### src/rtl/animation_engine_pkg.sv
// animation_engine_pkg
//   Shared definitions for the animation engine: FSM state encoding, colour
//   constants, screen limits and the fixed origins of the status boxes and the
//   coin travel row, plus small helpers that map a step code to its box.
package animation_engine_pkg;

  typedef enum logic [2:0] {
    S_IDLE,
    S_STEP_FILL,
    S_TRV_DRAW,
    S_TRV_WAIT,
    S_TRV_ERASE,
    S_DONE
  } state_t;

  localparam logic [2:0] COL_BG    = 3'b000;
  localparam logic [2:0] COL_COIN  = 3'b110;
  localparam logic [2:0] COL_STEP1 = 3'b010;
  localparam logic [2:0] COL_STEP2 = 3'b110;
  localparam logic [2:0] COL_STEP3 = 3'b100;

  localparam int SCREEN_W = 160;
  localparam int SCREEN_H = 120;

  localparam logic [7:0] BOX_ORIGIN_X  = 8'd8;
  localparam logic [6:0] BOX_ORIGIN_Y  = 7'd8;
  localparam logic [6:0] TRAVEL_BASE_Y = 7'd60;

  function automatic logic [2:0] step_colour(input logic [1:0] k);
    logic [2:0] c;
    case (k)
      2'd1:    c = COL_STEP1;
      2'd2:    c = COL_STEP2;
      2'd3:    c = COL_STEP3;
      default: c = COL_BG;
    endcase
    return c;
  endfunction

  // Box k sits at row 8 + 16*(k-1).
  function automatic logic [6:0] box_origin_y(input logic [1:0] k);
    logic [1:0] km1;
    km1 = k - 2'd1;
    return BOX_ORIGIN_Y + {1'b0, km1, 4'b0000};
  endfunction

endpackage

### src/rtl/animation_engine_if.sv
// animation_engine_if
//   Command/response and pixel-write bundle between the transaction
//   controllers (master), the animation engine (slave) and the VGA adapter.
//   step/travel      : command codes from the controller
//   done_step/travel : one-cycle completion pulses
//   busy             : engine occupied
//   x, y, colour     : pixel address and colour, valid while plot is high
interface animation_engine_if;
  logic [1:0] step;
  logic [2:0] travel;
  logic       done_step;
  logic       done_travel;
  logic       busy;
  logic [7:0] x;
  logic [6:0] y;
  logic [2:0] colour;
  logic       plot;

  modport master (
    output step, travel,
    input  done_step, done_travel, busy, x, y, colour, plot
  );

  modport slave (
    input  step, travel,
    output done_step, done_travel, busy, x, y, colour, plot
  );
endinterface

### src/rtl/animation_engine_frame_tick.sv
// frame_tick_gen
//   Free-running frame divider. Counts 0..FRAME_TICKS-1 and raises tick for
//   the single cycle the count equals FRAME_TICKS-1, then wraps to 0.
//   clock  : system clock
//   resetn : asynchronous active-low reset
//   tick   : one-cycle frame pulse
module frame_tick_gen #(
  parameter int FRAME_TICKS = 833333
) (
  input  logic clock,
  input  logic resetn,
  output logic tick
);
  localparam int CW = (FRAME_TICKS > 1) ? $clog2(FRAME_TICKS) : 1;
  localparam logic [CW-1:0] LAST = CW'(FRAME_TICKS - 1);

  logic [CW-1:0] cnt;

  assign tick = (cnt == LAST);

  always_ff @(posedge clock or negedge resetn) begin
    if (!resetn) cnt <= '0;
    else if (tick) cnt <= '0;
    else cnt <= cnt + 1'b1;
  end
endmodule

### src/rtl/animation_engine.sv
// animation_engine
//   Responder end of the animation command interface. A step code k (1..3)
//   fills status box k; a travel code k (1..7) slides a coin sprite one pixel
//   per frame along row 60 starting at column 16*k. Pixels go out through the
//   x/y/colour/plot write port; completion is a one-cycle done pulse.
// Parameters
//   SPRITE_SIZE   coin edge in pixels
//   FRAME_TICKS   clocks per animation frame
//   TRAVEL_PIXELS pixels moved per travel command
//   BOX_SIZE      status box edge in pixels
// Ports
//   clock  : system clock
//   resetn : asynchronous active-low reset
//   bus    : slave side of animation_engine_if (commands in, done/busy and
//            registered pixel writes out)
module animation_engine
  import animation_engine_pkg::*;
#(
  parameter int SPRITE_SIZE   = 4,
  parameter int FRAME_TICKS   = 833333,
  parameter int TRAVEL_PIXELS = 40,
  parameter int BOX_SIZE      = 8
) (
  input  logic               clock,
  input  logic               resetn,
  animation_engine_if.slave  bus
);
  localparam logic [7:0] BOX_M1    = 8'(BOX_SIZE - 1);
  localparam logic [7:0] SPRITE_M1 = 8'(SPRITE_SIZE - 1);
  localparam logic [7:0] POS_LAST  = 8'(TRAVEL_PIXELS - 1);

  state_t     state, state_nx;
  logic [7:0] col, col_nx;
  logic [7:0] row, row_nx;
  logic [7:0] pos, pos_nx;
  logic [2:0] code, code_nx;
  logic       is_trv, is_trv_nx;
  logic       step_armed, step_armed_nx;
  logic       trv_armed, trv_armed_nx;
  logic       tick;

  logic       pix_plot;
  logic [7:0] pix_x;
  logic [6:0] pix_y;
  logic [2:0] pix_col;

  logic [7:0] edge_m1;
  logic       last_col, last_row;

  frame_tick_gen #(.FRAME_TICKS(FRAME_TICKS)) u_tick (
    .clock  (clock),
    .resetn (resetn),
    .tick   (tick)
  );

  // One row/col counter pair serves fill, draw and erase; only the edge
  // length differs between box and sprite.
  assign edge_m1  = (state == S_STEP_FILL) ? BOX_M1 : SPRITE_M1;
  assign last_col = (col == edge_m1);
  assign last_row = (row == edge_m1);

  always_comb begin
    state_nx      = state;
    col_nx        = col;
    row_nx        = row;
    pos_nx        = pos;
    code_nx       = code;
    is_trv_nx     = is_trv;
    // A channel re-arms whenever its input is seen at zero.
    step_armed_nx = step_armed | (bus.step == 2'd0);
    trv_armed_nx  = trv_armed | (bus.travel == 3'd0);
    pix_plot      = 1'b0;
    pix_x         = '0;
    pix_y         = '0;
    pix_col       = COL_BG;

    case (state)
      S_IDLE: begin
        col_nx = '0;
        row_nx = '0;
        pos_nx = '0;
        if (bus.travel != 3'd0 && trv_armed) begin
          is_trv_nx    = 1'b1;
          code_nx      = bus.travel;
          trv_armed_nx = 1'b0;
          state_nx     = S_TRV_DRAW;
        end else if (bus.step != 2'd0 && step_armed) begin
          is_trv_nx     = 1'b0;
          code_nx       = {1'b0, bus.step};
          step_armed_nx = 1'b0;
          state_nx      = S_STEP_FILL;
        end
      end

      S_STEP_FILL: begin
        pix_plot = 1'b1;
        pix_x    = BOX_ORIGIN_X + col;
        pix_y    = box_origin_y(code[1:0]) + row[6:0];
        pix_col  = step_colour(code[1:0]);
        if (last_col) begin
          col_nx = '0;
          row_nx = last_row ? 8'd0 : row + 8'd1;
          if (last_row) state_nx = S_DONE;
        end else begin
          col_nx = col + 8'd1;
        end
      end

      S_TRV_DRAW, S_TRV_ERASE: begin
        pix_plot = 1'b1;
        pix_x    = {1'b0, code, 4'b0000} + pos + col;
        pix_y    = TRAVEL_BASE_Y + row[6:0];
        pix_col  = (state == S_TRV_DRAW) ? COL_COIN : COL_BG;
        if (last_col) begin
          col_nx = '0;
          row_nx = last_row ? 8'd0 : row + 8'd1;
          if (last_row) begin
            if (state == S_TRV_DRAW) begin
              state_nx = S_TRV_WAIT;
            end else begin
              pos_nx   = pos + 8'd1;
              state_nx = S_TRV_DRAW;
            end
          end
        end else begin
          col_nx = col + 8'd1;
        end
      end

      S_TRV_WAIT: begin
        if (tick) state_nx = (pos == POS_LAST) ? S_DONE : S_TRV_ERASE;
      end

      S_DONE: state_nx = S_IDLE;

      default: state_nx = S_IDLE;
    endcase
  end

  always_ff @(posedge clock or negedge resetn) begin
    if (!resetn) begin
      state      <= S_IDLE;
      col        <= '0;
      row        <= '0;
      pos        <= '0;
      code       <= '0;
      is_trv     <= 1'b0;
      step_armed <= 1'b1;
      trv_armed  <= 1'b1;
    end else begin
      state      <= state_nx;
      col        <= col_nx;
      row        <= row_nx;
      pos        <= pos_nx;
      code       <= code_nx;
      is_trv     <= is_trv_nx;
      step_armed <= step_armed_nx;
      trv_armed  <= trv_armed_nx;
    end
  end

  // Pixel port is registered: it shows the pixel addressed by last cycle's
  // counters, so the final pixel of a fill lands in the DONE cycle.
  always_ff @(posedge clock or negedge resetn) begin
    if (!resetn) begin
      bus.plot   <= 1'b0;
      bus.x      <= '0;
      bus.y      <= '0;
      bus.colour <= '0;
    end else begin
      bus.plot   <= pix_plot;
      bus.x      <= pix_x;
      bus.y      <= pix_y;
      bus.colour <= pix_col;
    end
  end

  assign bus.busy        = (state != S_IDLE) && (state != S_DONE);
  assign bus.done_step   = (state == S_DONE) && !is_trv;
  assign bus.done_travel = (state == S_DONE) && is_trv;

endmodule
### src/flat_wrapper.sv
// flat-port wrapper written by rule: the top's interface ports become plain ports
module animation_engine_flat import animation_engine_pkg::*;
#(
  parameter int SPRITE_SIZE   = 4,
  parameter int FRAME_TICKS   = 833333,
  parameter int TRAVEL_PIXELS = 40,
  parameter int BOX_SIZE      = 8
)
  (clock, resetn, bus_step, bus_travel, bus_done_step, bus_done_travel, bus_busy, bus_x, bus_y, bus_colour, bus_plot);
  animation_engine_if bus_i ();
  input  logic clock;
  input  logic resetn;
  input wire logic [$bits(bus_i.step)-1:0] bus_step;
  input wire logic [$bits(bus_i.travel)-1:0] bus_travel;
  output wire logic [$bits(bus_i.done_step)-1:0] bus_done_step;
  output wire logic [$bits(bus_i.done_travel)-1:0] bus_done_travel;
  output wire logic [$bits(bus_i.busy)-1:0] bus_busy;
  output wire logic [$bits(bus_i.x)-1:0] bus_x;
  output wire logic [$bits(bus_i.y)-1:0] bus_y;
  output wire logic [$bits(bus_i.colour)-1:0] bus_colour;
  output wire logic [$bits(bus_i.plot)-1:0] bus_plot;
  assign bus_i.step = bus_step;
  assign bus_i.travel = bus_travel;
  assign bus_done_step = bus_i.done_step;
  assign bus_done_travel = bus_i.done_travel;
  assign bus_busy = bus_i.busy;
  assign bus_x = bus_i.x;
  assign bus_y = bus_i.y;
  assign bus_colour = bus_i.colour;
  assign bus_plot = bus_i.plot;
  animation_engine #(.SPRITE_SIZE(SPRITE_SIZE), .FRAME_TICKS(FRAME_TICKS), .TRAVEL_PIXELS(TRAVEL_PIXELS), .BOX_SIZE(BOX_SIZE)) u_core (.clock(clock), .resetn(resetn), .bus(bus_i));
endmodule
### config.mk
export PLATFORM = asap7
export DESIGN_NAME = animation_engine_flat
export DESIGN_NICKNAME = d
export VERILOG_FILES = /design/src/rtl/animation_engine_pkg.sv /design/src/rtl/animation_engine_if.sv /design/src/rtl/animation_engine_frame_tick.sv /design/src/rtl/animation_engine.sv /design/src/flat_wrapper.sv
export SDC_FILE = /design/constraint.sdc
export NUM_CORES = 1
export LEC_CHECK = 0
export BUFFER_PORTS_ARGS = -buffer_cell BUFx2_ASAP7_75t_R
export CAP_MARGIN = 0
export CORE_MARGIN = 1
export CORE_UTILIZATION = 30
export CORNER = BC
export CTS_BUF_LIST = BUFx2_ASAP7_75t_R
export DETAILED_ROUTE_END_ITERATION = 8
export PLACE_DENSITY = 0.51
export SETUP_SLACK_MARGIN = 30.0
export SYNTH_ARGS = -nofsm -noshare
export SYNTH_HDL_FRONTEND = slang
export SYNTH_SLANG_ARGS = --single-unit
### constraint.sdc
# times in ps, capacitances in fF
create_clock -name clock -period 820 [get_ports clock]
set_input_delay 164 -clock clock [delete_from_list [all_inputs] [get_ports clock]]
set_output_delay 164 -clock clock [all_outputs]
set_load 1 [all_outputs]
== Yosys cells after proc, flatten, opt, wreduce, memory -nomap -nowiden ==
Cells that the tools add are included.

* Output and inout port bits: 22
* Word-level logic and storage cells: 104
* Register bits after elaboration: 72
* Input port bits: 7

* Multiplexer cells: 36
* Equal/unequal tests: 21
* Add/subtract/negate cells: 11
* Bitwise logic cells: 2
* Reduce and logical (&&, ||, !) cells: 21

{| class="wikitable"
|+ Operators by type and width
! cell !! count
|-
| one-hot mux 8 bit (2 select lines) || 4
|-
| two-way mux 8 bit || 6
|-
| two-way mux 3 bit || 11
|-
| adder 8 x 1 -> 8 bit (second input constant) || 3
|-
| adder 20 x 1 -> 20 bit (second input constant) || 1
|-
| == test 20 bit (second input constant) || 1
|-
| two-way mux 20 bit || 1
|-
| == test 8 bit || 2
|-
| one-hot mux 7 bit (2 select lines) || 1
|-
| != test 2 x 1 -> 1 bit (second input constant) || 6
|-
| one-hot mux 3 bit (4 select lines) || 1
|-
| two-way mux 1 bit || 10
|-
| one-hot mux 3 bit (3 select lines) || 1
|-
| adder 4 x 8 -> 8 bit (first input constant) || 1
|-
| adder 7 x 8 -> 8 bit || 1
|-
| adder 8 bit || 1
|-
| == test 8 x 6 -> 1 bit (second input constant) || 1
|-
| nonzero test 2 bit || 4
|-
| adder 4 x 6 -> 7 bit (first input constant) || 1
|-
| adder 6 x 7 -> 7 bit (first input constant) || 1
|-
| adder 7 bit || 1
|-
| == test 3 x 2 -> 1 bit (second input constant) || 2
|-
| == test 3 bit (second input constant) || 2
|-
| zero test 3 bit || 2
|-
| 18 further kinds || 26
|}

== Logic depth before layout (Yosys ltp) ==
Gate-level depths: netlist of the first run.

* Depth in word-level cells: 6
* Mapped depth: 10
* Mapped depth without buffers: 9

== Modules after synthesis ==
Synthesis of the first run repeated with hierarchy kept, for this count alone.

* Cell total of the unflattened synthesis: 457
* Area total of the unflattened synthesis: 64.414 µm²

{| class="wikitable"
|+ Modules (own cells, without submodules)
! module !! area each (µm²) !! seq. area each (µm²) !! cells an instance !! times used
|-
| animation_engine || 47.866 || 19.333 || 350 || 1
|-
| frame_tick_gen || 16.548 || 7.582 || 107 || 1
|}

== Worst setup path after synthesis of the first run ==
No wires, ideal clock.

* Path type: reg-to-output
* Start point: register u_core.state[1]
* End point: output port bus_done_travel
* Path slack: 532.1 ps
* Cell stages (with the launch flop): 6
* Buffers on the path: 2
* Data required time: 656.0 ps
* Data arrival time: 123.9 ps
* Cell sequence: DFFASRHQNx1 BUFx2 BUFx2 NAND2x1 OR3x1 INVx1

* Longest elaborated chain between the ends: 2

{| class="wikitable"
|+ Ends and longest elaborated chain
! item !! RTL line !! source
|-
| from (decl) || animation_engine.sv:32 || <nowiki>state_t state, state_nx;</nowiki>
|-
| from (signal assigned) || animation_engine.sv:151 || <nowiki>state <= state_nx;</nowiki>
|-
| == test 3 bit || animation_engine.sv:180 || <nowiki>assign bus.done_travel = (state == S_DONE) && is_trv;</nowiki>
|-
| logical AND 1 bit || animation_engine.sv:180 ||
|-
| to (decl) || flat_wrapper.sv:16 || <nowiki>output wire logic [$bits(bus_i.done_travel)-1:0] bus_done_travel;</nowiki>
|}

No other way between the ends.

== Final worst setup path of the first run ==
* Start point: register u_core.state[0]
* End point: output port bus_done_travel

Same word-level chain as after synthesis.

==> results_dict.tcl, run 1 <==
set metrics [dict create \
    status "complete, no violations" \
    criticalPathCategory "reg2out" \
    synth_cell_types 35 \
    gp_congestion 0.539 \
    cts_tree "done" \
    fin_ws_ps 415 \
    clock-sinks 71 \
    io_pins 29 \
    routed_wl_mm 1.25 \
    crit_path_start_kind "flop" \
    num_rows 53 \
    worstMarginPinSlew_ps 122 \
    cts_buffers 9 \
    wire_per_inst_um 1.92 \
    crit_fanout 16 \
    final_util 0.345 \
    syn-instance-count 456 \
    slowest_delay_ps 81 \
    cts-root-buf "BUFx2" \
    pre_cts_ws_ps 474 \
    drcViolationCount 0 \
    cts-resized-gates 0 \
    vdd_ir_drop_max_mv 1.30 \
    setup_tns_ps 0 \
    setup_viol 0 \
    ctsHtreeMaxLevel 3 \
    dp_hpwl_um 930 \
    dpl.cell_count 637 \
    drt_iter0_drc 77 \
    postCtsHoldBufs 0 \
    die_w_um 16.6 \
    layout-drive-gt1-share 0.247 \
    diodes 0 \
    synth_ff_type "DFFASRHQNx1" \
    clk_path_buf_depth 2 \
    async_flop_share 1.00 \
    die_h_um 16.6 \
    finalClockSkew_ps 6.61 \
    final_cell_mix "71 x DFFASRHQNx1, 71 x TIEHIx1, 66 x INVx1" \
    start_util 0.307 \
    cts_setup_buffers 0 \
    hold_class "reg2reg" \
    clk_latency_ps 51 \
    core-area_um2 208 \
    fin_cells 653 \
    cap_violations 0 \
    die_area_um2 275 \
    ant_nets 0 \
    synth_area_um2 63.9 \
    cp.required_ps 656 \
    synth_warnings 1 \
    crit_path_frequent_cell "INVx1" \
    grt.overflow.total 0 \
    syn_avg_cell_area_um2 0.140 \
    critPathSlowestCell "DFFASRHQNx1" \
    first_pass_iters 4 \
    vias_per_cell 6.70 \
    via_count 4375 \
    fmax_ghz 2.47 \
    portBuffers 27 \
    hold_viol 0 \
    power_density_mw_per_mm2 6760 \
    p_leak_nw 34.1 \
    ys_ff_latch 71 \
    grt.total_usage 0.0564 \
    grt_pass1_vias 4007 \
    grt_first_pass_wirelength_mm 2.03 \
    path_clk_slew_ps 28 \
    drv_slew 0 \
    relSlewSlack 0.618 \
    endpoint_kind "output pin" \
    syn_to_final_growth_pct 12.1 \
    rsz0062_at_grt "no" \
    synth-seq-area-share 0.421 \
    arrival_ps 241 \
    min_period_over_period 0.494 \
    power_uw 484 \
    grt_max_degree 49 \
    path_cells "INVx1 > NAND2x1 > OR3x1 > INVx1 > BUFx2" \
    fin_nets 555 \
    period_needed_ps 405 \
]
-- cell usage after synthesis, types with 15 or more instances --
cell type / number / share of area
NAND2x1: 23 / 0.031
BUFx2: 23 / 0.026
NOR2x1: 17 / 0.023
AO21x1: 32 / 0.044
AND3x1: 29 / 0.040
XOR2x2: 15 / 0.038
DFFASRHQNx1: 71 / 0.42
OAI21x1: 21 / 0.038
INVx1: 66 / 0.045
OR3x1: 23 / 0.031
-- layout make-up --
cell class | instances | area, µm²
Timing Repair Buffer | 28 | 2.06
Tie cell | 72 | 3.15
Clock buffer | 9 | 0.656
Sequential cell | 71 | 26.9
Tap cell | 106 | 3.09
Multi-Input combinational cell | 294 | 32.3
Inverter | 66 | 2.89
Fill cell | 1016 | 136
Clock inverter | 7 | 0.569
-- worst max-delay path, delay by kind of cell, from the launching register on --
family / cells / cell delay (ps)
flops: 1 / 81
simple gates: 2 / 36
buf+inv: 3 / 72
-- cell families after synthesis --
group	Yosys count	share of synthesized area
simple gates	150	0.219
compound gates	105	0.186
buf+inv	89	0.0714
flops	71	0.421
xor+xnor	31	0.0783
fa+ha+maj	8	0.0233
other cells	2	0.00137
-- registers in the layout, summed over array words and instances (netlist names) --
name	flops
u_core.bus.colour	2
u_core.step_armed	1
u_core.pos	8
u_core.row	8
u_core.bus.y	7
u_core.bus.plot	1
u_core.is_trv	1
u_core.bus.x	8
u_core.trv_armed	1
u_core.col	8
u_core.u_tick.cnt	20
u_core.code	3
u_core.state	3
-- final timing paths --
path | from | to | slack [ps] | cells past startpoint
min | u_core.pos[5]$_DFFE_PN0P_ | u_core.pos[5]$_DFFE_PN0P_ | 42 | 1
max reg2reg | u_core.col[4]$_DFFE_PN0P_ | u_core.bus.x[7]$_DFF_PN0_ | 515 | 8
min reg2reg | u_core.pos[5]$_DFFE_PN0P_ | u_core.pos[5]$_DFFE_PN0P_ | 42 | 1
max | u_core.state[0]$_DFFE_PN0P_ | bus_done_travel | 415 | 5
min in group asynchronous | resetn | u_core.u_tick.cnt[7]$_DFF_PN0_ | 118 | 1
max in group asynchronous | resetn | u_core.pos[0]$_DFFE_PN0P_ | 606 | 2
-- stage by stage --
stage / hold slack (ps) / cell area [µm²]
finish: 41.5 / 71.6
global placement: 40.4 / 70.4
detailed placement: 41.1 / 70.4
floorplan: 39.0 / 66.9
global route: 42.5 / 71.6
CTS: 41.5 / 71.6
-- power breakdown --
part | leakage [nW] | internal [mW] | switching [mW]
Clock | 0.799 | 0.0200 | 0.0523
Sequential | 7.49 | 0.128 | 0.0334
Combinational | 25.8 | 0.120 | 0.131
-- metal layers --
layer,track usage,up-vias,wire length [µm]
M3,0.107,195,596
M1,-,1635,-
M5,0.0131,0,19
M4,0.0184,26,95
M7,0,-,0
M2,0.138,2519,542
M6,0,0,0
Power figures use the tool's default switching activity.
==> run 2, diff against run 1 <==
- PLACE_DENSITY: 0.51 -> 0.53
- clock period: 820 -> 370 ps (I/O delays scaled with it)
==> run 2 against run 1 <==
Critical path depth stayed put. Register-to-register slack lost 440 ps. Routed wire length rose by 0.80%. Sequential share of layout area is essentially flat. Total power is 120% higher. Clock power up 110%. Final cell count increased by 0.31%. Die area unchanged. Core utilization about the same. Largest power group unchanged. Setup slack lost 360 ps. Combinational power is 130% higher. Count of clock-buffer cells in the layout increased by 3.
==> results_dict.tcl, run 2 (synthesis results as in run 1) <==
set metrics [dict create \
    status "complete, no violations" \
    power_density_mw_per_mm2 14900 \
    p_leak_nw 34.2 \
    cts-resized-gates 0 \
    final_util 0.345 \
    grt.total_usage 0.0571 \
    routed_wl_mm 1.26 \
    first_pass_iters 5 \
    worst-r2r-setup-slack_ps 73 \
    grt_max_degree 56 \
    cts-root-buf "BUFx2" \
    drv_slew 0 \
    final_cell_mix "71 x DFFASRHQNx1, 71 x TIEHIx1, 66 x INVx1" \
    power_mw 1.07 \
    diodes 0 \
    place_area_um2 70.6 \
    core-area_um2 208 \
    postCtsHoldBufs 0 \
    drcViolationCount 0 \
    hold_class "in2async" \
    path_clk_slew_ps 28 \
    crit_path_start_kind "flop" \
    hold_viol 0 \
    clk_path_buf_depth 2 \
    die_w_um 16.6 \
    fin_nets 557 \
    cts_tree "done" \
    fillCellCount 1044 \
    min_period_over_period 0.848 \
    cp.required_ps 296 \
    period_needed_ps 314 \
    finalClockSkew_ps 5.19 \
    dp_hpwl_um 929 \
    criticalPathCategory "reg2out" \
    cts_buffers 9 \
    die_h_um 16.6 \
    crit_fanout 16 \
    clock-sinks 71 \
    relSlewSlack 0.612 \
    m2_length_um 534 \
    die_area_um2 275 \
    gp_congestion 0.560 \
    ctsHtreeMaxLevel 3 \
    endpoint_kind "output pin" \
    rsz0062_at_grt "no" \
    top_register "u_core.u_tick.cnt" \
    syn_to_final_growth_pct 12.3 \
    cts_setup_buffers 0 \
    io_pins 29 \
    grt_first_pass_wirelength_mm 2.04 \
    vdd_ir_drop_max_mv 2.77 \
    num_rows 53 \
    largest_reg_flops 20 \
    design_area_um2 71.7 \
    arrival_ps 240 \
    clk_latency_ps 49 \
    setup_viol 0 \
    m4_length_um 103 \
    drt_iter0_drc 142 \
    worstMarginPinSlew_ps 124 \
    setup_tns_ps 0 \
    wl_m3_um 601 \
    grt.overflow.total 0 \
    grt_pass1_vias 4098 \
    layout-drive-gt1-share 0.250 \
    regArea_um2 26.9 \
    cap_violations 0 \
    wire_per_inst_um 1.93 \
    multi_input_area_um2 32.3 \
    vias_per_cell 6.76 \
    via_count 4425 \
    fmax_ghz 3.19 \
    portBuffers 27 \
    ant_nets 0 \
    start_util 0.307 \
]
-- run 2: cell count changes in the layout (fill, tap and decap cells not counted) --
cell / delta
INVx3: +1
BUFx2: +3
INVx5: -2
INVx4: -2
BUFx3: +2
-- run 2: where the power goes --
part,internal [mW],switching (mW),total (mW)
logic,0.268,0.298,0.566
clock network,0.0472,0.104,0.151
registers,0.283,0.0663,0.349
total,0.599,0.467,1.07
-- run 2: stage by stage --
| step | hold slack [ps] | std cells | worst slack [ps] |
|---|---|---|---|
| final | 26.8 | 655 | 56.2 |
| after global routing | 23.5 | 655 | 42.4 |
| after CTS | 26.7 | 655 | 54.1 |
| after detailed placement | 41.4 | 639 | 77.2 |
| after global placement | 41.1 | 639 | 83.6 |
| after floorplan | 39.0 | 526 | 96.5 |
-- run 2: worst paths after layout --
kind,from,end,cells after the start
worst max-delay path,u_core.state[0]$_DFFE_PN0P_,bus_done_travel,5
worst min-delay path,resetn,u_core.u_tick.cnt[16]$_DFF_PN0_,1
worst max register to register,u_core.col[4]$_DFFE_PN0P_,u_core.bus.x[7]$_DFF_PN0_,8
worst min register to register,u_core.pos[5]$_DFFE_PN0P_,u_core.pos[5]$_DFFE_PN0P_,1
max in group asynchronous,resetn,u_core.col[5]$_DFFE_PN0P_,2
min in group clock,bus_step[1],u_core.step_armed$_DFF_PN1_,2
-- run 2: cell type report --
type	instances	area share
tie cells	72	0.0439
multi-input cells	294	0.450
clock inverters	4	0.00366
well taps	106	0.0431
flip-flops and latches	71	0.375
inverters	66	0.0403
repair buffers	30	0.0311
clock buffers	12	0.0122
-- run 2: layer usage --
metal  track usage  up-vias  part of all wire
M1               -     1639                 -
M2           0.138     2520              0.42
M3           0.108      243              0.48
M4          0.0176       23             0.081
M5          0.0159        0             0.020
M6               0        0                 0
M7               0        -                 0
-- run 2: worst max-delay path, cell delays in order (launching register included) --
cell and delay, ps:
DFFASRHQNx1 81, INVx1 52, NAND2x1 13, OR3x1 23, INVx1 7, BUFx2 13
==> run 3, diff against run 2 <==
- PLACE_DENSITY: 0.53 -> 0.51
- clock period: 370 -> 300 ps (I/O delays scaled with it)
==> run 3 against run 2 <==
Final cell count increased by 2.7%. Clock power increased by 21%. Count of clock-buffer cells in the layout down 1. Combinational power up 35%. Highest routed layer unchanged.
==> results_dict.tcl, run 3 (synthesis results as in run 1) <==
set metrics [dict create \
    cts-root-buf "BUFx2" \
    drcViolationCount 0 \
    drv_slew 0 \
    status "complete, no violations" \
    finalClockSkew_ps 4.21 \
    hold_class "in2reg" \
    via_count 4376 \
    worst-r2r-setup-slack_ps 37 \
    regToRegEndpoint "u_core.u_tick.cnt[19]$_DFF_PN0_" \
    final_util 0.353 \
    crit_fanout 5 \
    power.switching_uw 584 \
    place_area_um2 71.8 \
    arrival_ps 298 \
    core-area_um2 208 \
    power_frac_seq 0.295 \
    grt_max_degree 41 \
    relSlewSlack 0.617 \
    fillCellCount 1062 \
    clk_latency_ps 48 \
    endpoint_kind "flop" \
    path_cells "OR5x1 > OR5x1 > OR4x1 > OR4x1 > XNOR2x1 > AND2x4" \
    crit_path_start_kind "flop" \
    hold_depth 2 \
    postCtsHoldBufs 0 \
    min_from "bus_step[1]" \
    combPwrFrac 0.569 \
    vdd_ir_drop_max_mv 3.59 \
    clock-sinks 71 \
    die_h_um 16.6 \
    design_area_um2 73.4 \
    top_register "u_core.u_tick.cnt" \
    diodes 0 \
    vias_per_cell 6.50 \
    timing.hold.ws_ps 17.5 \
    worstMarginPinSlew_ps 123 \
    syn_to_final_growth_pct 14.9 \
    die_area_um2 275 \
    io_pins 29 \
    p_int_uw 761 \
    grt_first_pass_wirelength_mm 2.07 \
    slowest_delay_ps 54 \
    routed_wl_mm 1.27 \
    cts_tree "done" \
    first_pass_iters 4 \
    gp_congestion 0.567 \
    path_buf_inv 0 \
    period_needed_ps 263 \
    whs_endpoint "u_core.step_armed$_DFF_PN1_" \
    drt_iter0_drc 104 \
    portBuffers 27 \
    criticalPathCategory "reg2reg" \
    cap_violations 0 \
    critPathSlowestCell "DFFASRHQNx1" \
    cts_buffers 9 \
    grt.total_usage 0.0577 \
    hold_viol 0 \
    setup_viol 0 \
    path_clk_slew_ps 25 \
    reg2reg_depth 6 \
    ant_nets 0 \
    fmax_ghz 3.80 \
    min_period_over_period 0.876 \
    setup_tns_ps 0 \
    switching_share 0.434 \
    cp.required_ps 335 \
    grt.overflow.total 0 \
    critical_path_depth 6 \
    dp_hpwl_um 958 \
    die_w_um 16.6 \
    grt_pass1_vias 4031 \
    ctsHtreeMaxLevel 3 \
    p_leak_nw 36.3 \
    layout-drive-gt1-share 0.279 \
    largest_reg_flops 20 \
    num_rows 53 \
    critical-path-top-delay-family "simple AND/OR/NAND/NOR gates" \
    final_cell_mix "71 x DFFASRHQNx1, 71 x TIEHIx1, 63 x INVx1" \
    power_density_mw_per_mm2 18300 \
    r2r-start "u_core.u_tick.cnt[2]$_DFF_PN0_" \
    start_util 0.307 \
    clk_path_buf_depth 2 \
    p_clk_frac 0.136 \
    fin_nets 575 \
    wire_per_inst_um 1.89 \
    rsz0062_at_grt "no" \
]
[run 3: changes by cell type in the layout (fill, tap and decap cells not counted)]
cell,before,now
BUFx2,39,38
INVx3,2,0
INVx2,2,7
BUFx6f,0,1
INVx1,66,63
BUFx3,3,20
INVx4,0,1
[run 3: layout make-up]
| type | instances | area [µm²] | area share |
|---|---|---|---|
| Timing Repair Buffer | 48 | 3.86 | 0.0527 |
| Clock inverter | 5 | 0.321 | 0.00437 |
| Inverter | 66 | 2.93 | 0.0399 |
| Sequential cell | 71 | 26.9 | 0.367 |
| Multi-Input combinational cell | 294 | 32.3 | 0.440 |
| Tie cell | 72 | 3.15 | 0.0429 |
| Clock buffer | 11 | 0.802 | 0.0109 |
| Tap cell | 106 | 3.09 | 0.0421 |
[run 3: worst register-to-register path, delay by kind of cell, from the launching register on]
kind | cells | stage delay, ps
AND/OR/NAND/NOR | 5 | 186
flip-flops | 1 | 54
XOR/XNOR | 1 | 11
[run 3: stage by stage]
stage	setup slack (ps)	cells	power (mW)
2_1_floorplan	32.7	526	1.03
3_3_place_gp	38.9	652	1.16
3_5_place_dp	33.7	652	1.16
4_1_cts	32.7	669	1.35
5_1_grt	30.3	673	1.41
6_report	37.1	673	1.34
[run 3: how the worst max path moves through the flow]
stage | end | from
after floorplan | u_core.bus.x[7]$_DFF_PN0_ | u_core.col[4]$_DFFE_PN0P_
after global placement | u_core.bus.x[7]$_DFF_PN0_ | u_core.code[0]$_DFFE_PN0P_
after detailed placement | u_core.bus.x[7]$_DFF_PN0_ | u_core.col[4]$_DFFE_PN0P_
after CTS | bus_done_travel | u_core.state[0]$_DFFE_PN0P_
after global routing | u_core.u_tick.cnt[19]$_DFF_PN0_ | u_core.u_tick.cnt[2]$_DFF_PN0_
final | u_core.u_tick.cnt[19]$_DFF_PN0_ | u_core.u_tick.cnt[2]$_DFF_PN0_
[run 3: layer usage]
layer,GRT usage,vias to the layer above,wire length [µm]
M5,0.0160,0,30
M3,0.108,174,598
M2,0.141,2497,562
M4,0.0169,28,78
M6,0,0,0
M7,0,-,0
M1,-,1677,-
[run 3: power by group through the flow]
stage,clock network (mW),logic (mW),registers [mW]
5_1_grt,0.202,0.804,0.402
6_report,0.182,0.765,0.397
2_1_floorplan,0,0.636,0.389
3_3_place_gp,0,0.748,0.410
3_5_place_dp,0,0.752,0.411
4_1_cts,0.189,0.756,0.403
[run 3: repair_timing]
| action | CTS | global route |
|---|---|---|
| pin swaps | 1 | 0 |
| setup buffers | 1 | 4 |
| resized for setup | 1 | 0 |
| endpoints found under the setup margin | 2 | 2 |
